===== src/rtl/pipeline_skid_buffer.sv =====
// Two-entry skid buffer. It registers every output and decouples in_ready from out_ready,
// so the buffer can break a combinational ready path between pipeline stages.
module pipeline_skid_buffer #(
  parameter int unsigned N = 32
) (
  input  logic         clk,
  input  logic         reset,
  input  logic         in_valid,
  input  logic [N-1:0] in_data,
  output logic         in_ready,
  output logic         out_valid,
  output logic [N-1:0] out_data,
  input  logic         out_ready,
  input  logic         flush,
  output logic [1:0]   count,
  output logic [1:0]   dbg_state
);

  // Handshake: a push happens on an edge where in_valid && in_ready; a pop happens on an
  // edge where out_valid && out_ready. Neither side may take back a word it is presenting.
  typedef enum logic [1:0] {
    S_EMPTY = 2'd0,
    S_BUSY  = 2'd1,
    S_FULL  = 2'd2
  } state_t;

  state_t         r_state;
  logic [N-1:0]   r_main;
  logic [N-1:0]   r_skid;
  logic           r_in_ready;
  logic           r_out_valid;
  logic [1:0]     r_count;

  logic           w_push;
  logic           w_pop;
  state_t         w_next_state;
  logic [1:0]     w_next_count;

  assign w_push = in_valid & r_in_ready;
  assign w_pop  = r_out_valid & out_ready;

  always_comb begin
    w_next_state = S_EMPTY;
    case (r_state)
      S_EMPTY: w_next_state = w_push ? S_BUSY : S_EMPTY;
      S_BUSY: begin
        if (w_push && !w_pop)      w_next_state = S_FULL;
        else if (!w_push && w_pop) w_next_state = S_EMPTY;
        else                       w_next_state = S_BUSY;
      end
      S_FULL:  w_next_state = w_pop ? S_BUSY : S_FULL;
      default: w_next_state = S_EMPTY;
    endcase
  end

  always_comb begin
    w_next_count = 2'd0;
    case (w_next_state)
      S_BUSY:  w_next_count = 2'd1;
      S_FULL:  w_next_count = 2'd2;
      default: w_next_count = 2'd0;
    endcase
  end

  always_ff @(posedge clk or negedge reset) begin
    if (!reset) begin
      r_state     <= S_EMPTY;
      r_main      <= '0;
      r_skid      <= '0;
      r_in_ready  <= 1'b0;
      r_out_valid <= 1'b0;
      r_count     <= 2'd0;
    end else if (flush) begin
      r_state     <= S_EMPTY;
      r_in_ready  <= 1'b1;
      r_out_valid <= 1'b0;
      r_count     <= 2'd0;
    end else begin
      r_state     <= w_next_state;
      // Ready and valid come from the next state, so out_ready never reaches in_ready combinationally.
      r_in_ready  <= (w_next_state != S_FULL);
      r_out_valid <= (w_next_state != S_EMPTY);
      r_count     <= w_next_count;
      case (r_state)
        S_EMPTY: if (w_push) r_main <= in_data;
        S_BUSY: begin
          if (w_push && w_pop)       r_main <= in_data;
          else if (w_push && !w_pop) r_skid <= in_data;
        end
        S_FULL:  if (w_pop) r_main <= r_skid;
        default: ;
      endcase
    end
  end

  assign in_ready  = r_in_ready;
  assign out_valid = r_out_valid;
  assign out_data  = r_main;
  assign count     = r_count;
  assign dbg_state = r_state;

endmodule


===== config.mk =====
export PLATFORM = asap7
export DESIGN_NAME = pipeline_skid_buffer
export DESIGN_NICKNAME = d
export VERILOG_FILES = /design/src/rtl/pipeline_skid_buffer.sv
export SDC_FILE = /design/constraint.sdc
export NUM_CORES = 1
export LEC_CHECK = 0
export BUFFER_PORTS_ARGS = -buffer_cell BUFx2_ASAP7_75t_R
export CAP_MARGIN = 20
export CORE_ASPECT_RATIO = 1.5
export CORE_UTILIZATION = 53
export CORNER = WC
export CTS_BUF_LIST = BUFx4_ASAP7_75t_R
export CTS_CLUSTER_SIZE = 30
export DETAILED_ROUTE_END_ITERATION = 7
export HOLD_SLACK_MARGIN = 6.0
export PLACE_DENSITY = 0.91
export SLEW_MARGIN = 20
export SYNTH_ARGS = -nofsm -noshare
export SYNTH_HDL_FRONTEND = slang
export SYNTH_SLANG_ARGS = --single-unit

===== constraint.sdc =====
# times in ps, capacitances in fF
create_clock -name clk -period 390 [get_ports clk]
set_input_delay 39 -clock clk [delete_from_list [all_inputs] [get_ports clk]]
set_output_delay 39 -clock clk [all_outputs]
set_load 1 [all_outputs]

=== After elaboration in Yosys (flattened, before gate mapping) ===
Index checks and enable logic that the tools add are counted.

* Output and inout port bits: 38
* Register bits: 70
* Word-level logic and storage cells: 42

* Eq/ne operators: 8
* Reduce and logical (&&, ||, !) cells: 10
* Bitwise gates (word level): 4
* Muxes and demuxes: 14

{| class="wikitable"
|+ Operators with widths
! operator !! number
|-
| 32-bit 2-to-1 mux || 3
|-
| 32-bit case mux with 3 select lines || 1
|-
| 2-bit 2-to-1 mux || 4
|-
| 2-bit inequality test, second input constant || 4
|-
| 2-bit case mux with 3 select lines || 1
|-
| 5-bit AND reduction || 1
|-
| 2-bit by 1-bit equality test with 1-bit output, second input constant || 2
|-
| 2-bit equality test, second input constant || 2
|-
| 1-bit 2-to-1 mux || 4
|-
| 2-bit case mux with 2 select lines || 1
|-
| 4-bit AND reduction || 1
|-
| 1-bit logical AND || 3
|-
| 3-bit nonzero test || 1
|-
| 1-bit AND || 2
|-
| 1-bit zero test || 2
|-
| 2-bit zero test || 1
|-
| 1-bit NOT || 2
|-
| 2-bit nonzero test || 1
|}

=== Logic depth before layout (Yosys ltp) ===
Gate-level depths: netlist (run 1).

* Depth in word-level cells: 9
* Mapped depth: 8
* Gate-level depth less buffers: 4

=== Least setup slack after synthesis (run 1) ===
No wires, ideal clock.

* Path type: register to register
* Start point: register, netlist name count[0]
* End point: register r_main[0] (netlist: out_data[0])
* Slack: -8.1 ps
* Cell stages (with the launch flop): 7
* Buffers on the path: 3
* Arrival time: 358.8 ps
* Setup time: 39.3 ps
* Required time: 350.7 ps
* Path through: DFFASRHQNx1 > INVx1 > BUFx2 > BUFx2 > OAI21x1 > BUFx2 > AOI22x1

{| class="wikitable"
|+ RTL lines
! item !! line !! RTL
|-
| end signal, assigned || 85 || <nowiki>S_EMPTY: if (w_push) r_main <= in_data;</nowiki>
|-
| end signal, assigned || 87 || <nowiki>if (w_push && w_pop) r_main <= in_data;</nowiki>
|-
| end signal, assigned || 90 || <nowiki>S_FULL: if (w_pop) r_main <= r_skid;</nowiki>
|-
| end, declared || 28 || <nowiki>logic [N-1:0] r_main;</nowiki>
|}

==> metrics.md, run 1 <==
| Metric | Value |
|---|---|
| Peak supply drop | 2.50 mV |
| Kind of end point of the critical path | flip-flop |
| Die span in y | 14.5 microns |
| Fill cell count | between 500 and 600 |
| Leakage power of the design | slightly above 600 nW |
| Placeable core area | 103 sq um |
| Final worst path period need | 384 ps |
| I/O Pins | 75 |
| Total of flip-flops plus latches after synthesis | 68 |
| Most common cell after layout, fill and taps aside | BUFx2_ASAP7_75t_R |
| RSZ-0062 raised after global routing | true |
| Cells after Synth | 391 |
| Run status | complete, no violations |
| Clk_skew | 4.59 ps |
| Remaining design rule violation count | 0 |
| TritonCTS clock tree | done |
| Count of pins over their slew limit | 0 |
| Final setup violation count | 0 |
| Maximum number of pins on one net before global-route repair | 62 |
| Placement Rows | 46 |
| Actual transition at the worst max-transition pin | 184 ps |
| HPWL after detailed placement | around 850 microns |
| Detail-routed via count per cell | 6.59 |
| Number of nets in the layout | 574 |
| Placed insts | 608 |
| Effective utilization at floorplan | a little over half |
| Share of the core filled with cells | 65.7% |
| CTS H-tree depth | 3 |
| Number of I/O port buffers | 74 |
| Total Power Consumption | 0.562 mW |
| Detailed Routing Iterations Pass 1 | 4 |
| Final weighted congestion of routability-driven global placement | 0.562 |
| Top library cells by usage in the layout, fill and taps aside | BUFx2_ASAP7_75t_R (89), INVx1_ASAP7_75t_R (70), DFFASRHQNx1_ASAP7_75t_R (68), TIEHIx1_ASAP7_75t_R (68), OR3x1_ASAP7_75t_R (67) |
| Synthesized cell area | 55.2 sq um |
| Die ar. | 150 sq um |
| Final critical-path share of the clock period | 98.5% |
| Worst Setup Start Kind | flip-flop |
| Width of the chip | 10.3 microns |
| Clk sinks | 68 |
| Number of diodes | 0 |
| Overall routed net length | about 1100 microns |
| Aggregate global-route resource usage | 9.59% |
| Syn_area_per_cell | 0.141 sq um |
| Maximum fanout count along the critical path | 11 |
| Minimum setup slack after placement | around 4.7 ps |
| Clk root buf | BUFx4_ASAP7_75t_R |
| Count of maximum capacitance violations | 0 |
| Slew margin rel. | about 42% |
| Total number of vias | 4178 |
| Crit path arrival time | 443 ps |
| Bufs on Longest Clock Path | 2 |
| Final standard cell count with taps included and fillers excluded | 634 |
| Class of the tightest hold or removal check | input pin to flip-flop |
| Final setup margin | between 5 and 6 ps |
| Final number of hold-violating endpoints | 0 |
| Clock-pin slew on the worst setup and hold paths | between 30 and 40 ps |
| Inserted Clock Buffers | 9 |
| Insertion delay to the later sink of the worst-skew pair | 90 ps |
| Count of unique library cells instantiated by Yosys | 22 |
| Count of antenna-violating nets left after detailed routing | 0 |
| Initial DRC Count | 73 |
| Total grt overflow | 0 |
| Fraction of final layout cells with drive strength greater than 1 | 30.1% |
| Via count of the first global-routing pass | 3963 |
| Worst setup path category | flip-flop to flip-flop |
| Average detailed-routed wire length per instance | 1.79 microns |
| Portion of the post-synthesis area used by sequential elements | a little under half |
| Fmax | around 2600 MHz |
| Syn. warnings | 1 |
| Worst EP required | 449 ps |
| Wire length of the first global-routing pass | about 1900 microns |
| Layout overhead on the synthesized area | 22.1% |
| Power density of the placed cells | 8330 nW/um^2 |
-- cells in the mapped netlist --
cell type | n | area [sq um]
OA21x2_ASAP7_75t_R | 31 | 3.16
INVx5_ASAP7_75t_R | 1 | 0.102
AO21x1_ASAP7_75t_R | 8 | 0.700
BUFx12f_ASAP7_75t_R | 1 | 0.262
BUFx6f_ASAP7_75t_R | 10 | 1.46
OA211x2_ASAP7_75t_R | 1 | 0.117
AOI211x1_ASAP7_75t_R | 1 | 0.175
NAND2x1_ASAP7_75t_R | 2 | 0.175
AO221x1_ASAP7_75t_R | 1 | 0.146
INVx1_ASAP7_75t_R | 72 | 3.15
AND4x1_ASAP7_75t_R | 32 | 3.27
BUFx3_ASAP7_75t_R | 1 | 0.0875
NOR2x2_ASAP7_75t_R | 1 | 0.146
BUFx2_ASAP7_75t_R | 27 | 1.97
AO22x1_ASAP7_75t_R | 1 | 0.131
DFFASRHQNx1_ASAP7_75t_R | 68 | 25.8
TIEHIx1_ASAP7_75t_R | 1 | 0.0437
OAI21x1_ASAP7_75t_R | 32 | 3.73
AOI21x1_ASAP7_75t_R | 1 | 0.117
OR3x1_ASAP7_75t_R | 67 | 5.86
OR4x2_ASAP7_75t_R | 1 | 0.117
AOI22x1_ASAP7_75t_R | 31 | 4.52
-- registers in the layout, indices dropped and copies added, names as in the netlist --
name / cells
out_data: 32
r_skid: 32
count: 2
in_ready: 1
out_valid: 1
-- metal layers --
layer  vias up  wire (microns)  global-route usage [%]
M5           2              60                    4.43
M4          61             100                    2.05
M2        2222             345                    18.7
M6           0               0                       0
M3         330             630                    21.4
M7           -               0                       0
M1        1563               -                       -
-- metrics by stage --
stage / hold slack [ps] / setup TNS (ps) / cell area, sq um
finish: 11.8 / 0 / 67.4
global placement: 64.6 / 0 / 64.8
CTS: 10.2 / 0 / 66.9
detailed placement: 65.1 / 0 / 64.8
floorplan: 10.8 / -244 / 58.1
global route: 7.29 / -4.21 / 67.4
-- power by group --
| group | switching (mW) | total, mW | internal (mW) | leakage (nW) |
|---|---|---|---|---|
| clock network | 0.0558 | 0.0956 | 0.0397 | 21.5 |
| registers | 0.0376 | 0.275 | 0.237 | 177 |
| logic | 0.0938 | 0.191 | 0.0967 | 405 |
-- critical path, cell delays in order, from the launching register on --
cell	delay, ps
DFFASRHQNx1_ASAP7_75t_R	112
BUFx3_ASAP7_75t_R	43
OR4x2_ASAP7_75t_R	80
BUFx3_ASAP7_75t_R	50
OR3x1_ASAP7_75t_R	53
OAI21x1_ASAP7_75t_R	14
-- cells by family after synthesis --
group / synth area share (%)
buffers and inverters: 12.7
and+or+nand+nor: 17.3
DFF: 46.7
AOI/OAI and AO/OA: 23.2
other: 0.0792
-- layout make-up --
type | instances | area (sq um) | area share [%]
clock buffers | 10 | 1.02 | 1.51
clock inverters | 6 | 0.379 | 0.563
inverters | 73 | 3.30 | 4.89
multi-input cells | 210 | 22.4 | 33.3
flip-flops and latches | 68 | 25.8 | 38.3
well taps | 92 | 2.68 | 3.98
tie cells | 68 | 2.97 | 4.41
repair buffers | 107 | 8.85 | 13.1
-- worst paths after layout --
check                                       startpoint                      end  slack (ps)  cells past startpoint
worst max-delay path                count[0]$_DFF_PN0_   r_skid[30]$_DFFE_PN0P_           6                      5
worst min-delay path                          in_valid      out_valid$_DFF_PN0_          12                      4
worst max register to register      count[0]$_DFF_PN0_   r_skid[30]$_DFFE_PN0P_           6                      5
worst min register to register  r_skid[30]$_DFFE_PN0P_   r_skid[30]$_DFFE_PN0P_          83                      1
max in group asynchronous                        reset       in_ready$_DFF_PN0_         289                      4
min in group asynchronous                        reset  out_data[4]$_DFFE_PN0P_          16                      4
-- repair_timing --
action / CTS / global route
hold endpoints to repair: 32 / 1
setup buffers: 1 / 0
endpoints found under the setup margin: 2 / 46
hold buffers: 8 / 1
gates resized for setup: 0 / 11
pin swaps: 0 / 1
Note: power is estimated with default switching activity, not from simulation.
==> inputs of run 2 (changes only) <==
Settings changed: CORE_UTILIZATION 53 to 51, CTS_BUF_LIST BUFx4_ASAP7_75t_R to not set, PLACE_DENSITY 0.91 to 0.89.
==> run 2 against run 1 <==
  * Clock-buffer cell count up 4
  * Cell area up 0.89%
  * Setup slack worse by 5.5 ps
==> metrics.md, run 2 (synthesized netlist as in run 1, its figures left out) <==
| Metric | Value |
|---|---|
| Worst hold slack | 9.59 ps (-2.22 ps) |
| Start point of the worst min-delay path | in_data[7] |
| Maximum number of pins on one net before global-route repair | 46 (-26%) |
| CTS H-tree depth | 3 (unchanged) |
| Post-route standard cell area excluding fillers | 68.0 sq um (+0.89%) |
| Placed Area | 65.1 sq um (+0.45%) |
| Final worst path period need | 390 ps (+5.49 ps) |
| Total Power Consumption | 0.589 mW (+4.8%) |
| Maximum fanout count along the critical path | 22 (+11) |
| Crit. Startpoint | count[1]$_DFF_PN0_ |
| R2R setup slack | 0.3 ps (-5 ps) |
| Die ar. | 155 sq um (+3.3%) |
| Average detailed-routed wire length per instance | 1.78 microns (-0.75%) |
| Top sig layer | M5 |
| Worst path depth | 5 (unchanged) |
| Total grt overflow | 0 (unchanged) |
| Initial DRC Count | 94 (+29%) |
| Launch point of the worst reg-to-reg path | count[1]$_DFF_PN0_ |
| HPWL after detailed placement | 853 microns (+0.25%) |
| M2 Wirelength | 346 microns (+0.29%) |
| M4 WL | 125 microns (+25%) |
| M3 WL | 613 microns (-2.7%) |
| Final standard cell count with taps included and fillers excluded | 636 (+0.32%) |
| Run status | complete, no violations |
| Count of pins over their slew limit | 0 (unchanged) |
| Cell with the largest stage delay on the worst path | DFFASRHQNx1_ASAP7_75t_R |
| Number of diodes | 0 (unchanged) |
| RSZ-0062 raised after global routing | true |
| Remaining design rule violation count | 0 (unchanged) |
| Count of antenna-violating nets left after detailed routing | 0 (unchanged) |
| Number of nets in the layout | 576 (+0.35%) |
| Die span in y | 14.7 microns (+1.7%) |
| Detail-routed via count per cell | 6.63 (+0.57%) |
| Leakage power of the design | 615 nW (+1.9%) |
| Placement Rows | 46 (unchanged) |
| Worst Setup Start Kind | flip-flop |
| Total number of vias | 4215 (+0.89%) |
| Overall routed net length | 1130 microns (-0.44%) |
| Reg2reg end | out_data[20]$_DFFE_PN0P_ |
| Crit path capture | out_data[20]$_DFFE_PN0P_ |
| CP Cell Sequence | BUFx3 > OR3x1 > AO221x2 > BUFx12f > AOI22x1 |
| Class of the tightest hold or removal check | input pin to flip-flop |
| Power density of the placed cells | 8660 nW/um^2 (+3.9%) |
| Count of maximum capacitance violations | 0 (unchanged) |
| Wire length of the first global-routing pass | 1830 microns (-1.9%) |
| Placed insts | 610 (+0.33%) |
| Effective utilization at floorplan | 52.8% (-1.0 points) |
| Layout overhead on the synthesized area | 23.1% |
| TritonCTS clock tree | done |
| Kind of end point of the critical path | flip-flop |
| Number of I/O port buffers | 74 (unchanged) |
| Clk root buf | BUFx4_ASAP7_75t_R |
| Slew margin rel. | 49.3% (+6.9 points) |
| Detailed Routing Iterations Pass 1 | 4 (unchanged) |
| Actual transition at the worst max-transition pin | 162 ps (-22.0 ps) |
| Gate family responsible for the most delay along the worst path | flip-flops |
| Final setup margin | 0.312 ps (-5.49 ps) |
| Minimum setup slack after placement | -1.16 ps (-5.82 ps) |
| Fill cell count | 557 (+3.9%) |
| Worst setup path category | flip-flop to flip-flop |
| Peak supply drop | 2.36 mV (-5.5%) |
| Final number of hold-violating endpoints | 0 (unchanged) |
| Final setup violation count | 0 (unchanged) |
| Worst EP required | 446 ps (-3 ps) |
| Fmax | 2570 MHz (-1.4%) |
| Width of the chip | 10.5 microns (+1.6%) |
| Sum of negative setup slack | 0 ps (unchanged) |
| Critical Path Max Stage Delay | 123 ps (+11 ps) |
| Insertion delay to the later sink of the worst-skew pair | 91 ps (+2 ps) |
| Bufs on Longest Clock Path | 2 (unchanged) |
| Share of the core filled with cells | 65.0% (-0.69 points) |
| Worst reg-to-reg path cell count | 5 (unchanged) |
| Most common cell after layout, fill and taps aside | BUFx2_ASAP7_75t_R |
| Final weighted congestion of routability-driven global placement | 0.541 (-3.8%) |
| Fraction of final layout cells with drive strength greater than 1 | 30.3% (+0.26 points) |
| Inserted Clock Buffers | 9 (unchanged) |
| I/O Pins | 75 (unchanged) |
| Placeable core area | 105 sq um (+2.0%) |
| Clock-pin slew on the worst setup and hold paths | 36 ps (+6 ps) |
| Crit path arrival time | 446 ps (+3 ps) |
| Final critical-path share of the clock period | 99.9% (+1.4 points) |
| Clk sinks | 68 (unchanged) |
| Clk_skew | 6.80 ps (+2.21 ps) |
| Via count of the first global-routing pass | 3884 (-2.0%) |
| Top library cells by usage in the layout, fill and taps aside | BUFx2_ASAP7_75t_R (91), INVx1_ASAP7_75t_R (70), DFFASRHQNx1_ASAP7_75t_R (68), TIEHIx1_ASAP7_75t_R (68), OR3x1_ASAP7_75t_R (67) |
| Worst Path Buf+Inv | 2 (unchanged) |
| Aggregate global-route resource usage | 9.19% (-0.40 points) |
run 2: per-layer routing:
metal	vias to the layer above	global-route usage [%]
M2	2288	18.4
M7	-	0
M3	306	19.9
M1	1567	-
M5	0	3.15
M4	54	3.27
M6	0	0
run 2: report_power, final:
part / switching, mW / internal (mW)
clock network: 0.0563 / 0.0663
registers: 0.0377 / 0.237
logic: 0.0936 / 0.0970
total: 0.188 / 0.400
run 2: cell type report:
type	count	area, sq um	share of cell area, %
tie	68	2.97	4.37
clock buffer	14	1.75	2.57
inverter	73	3.30	4.85
timing repair buffer	109	8.94	13.1
tap	92	2.68	3.95
multi-input combinational	210	22.4	33.0
sequential	68	25.8	37.9
clock inverter	2	0.160	0.236
run 2: worst min path at each step:
stage,cells past startpoint,slack [ps],endpoint
after CTS,4,10,out_valid$_DFF_PN0_
after detailed placement,1,59,r_skid[3]$_DFFE_PN0P_
final,3,10,r_skid[7]$_DFFE_PN0P_
after global routing,3,6,r_skid[7]$_DFFE_PN0P_
after floorplan,0,11,count[0]$_DFF_PN0_
after global placement,1,58,r_skid[2]$_DFFE_PN0P_
run 2: repair_timing:
action                                  in CTS  in global routing
endpoints found under the setup margin      33                 33
pin swaps                                    0                 10
hold buffers                                 8                  0
endpoints found under the hold margin       27                  0
setup buffers                                2                  0
gates resized for setup                      5                  3
run 2: tightest hold or removal path, stage by stage:
cell                delay [ps]
BUFx2_ASAP7_75t_R           26
OR3x1_ASAP7_75t_R           40
OA21x2_ASAP7_75t_R          25
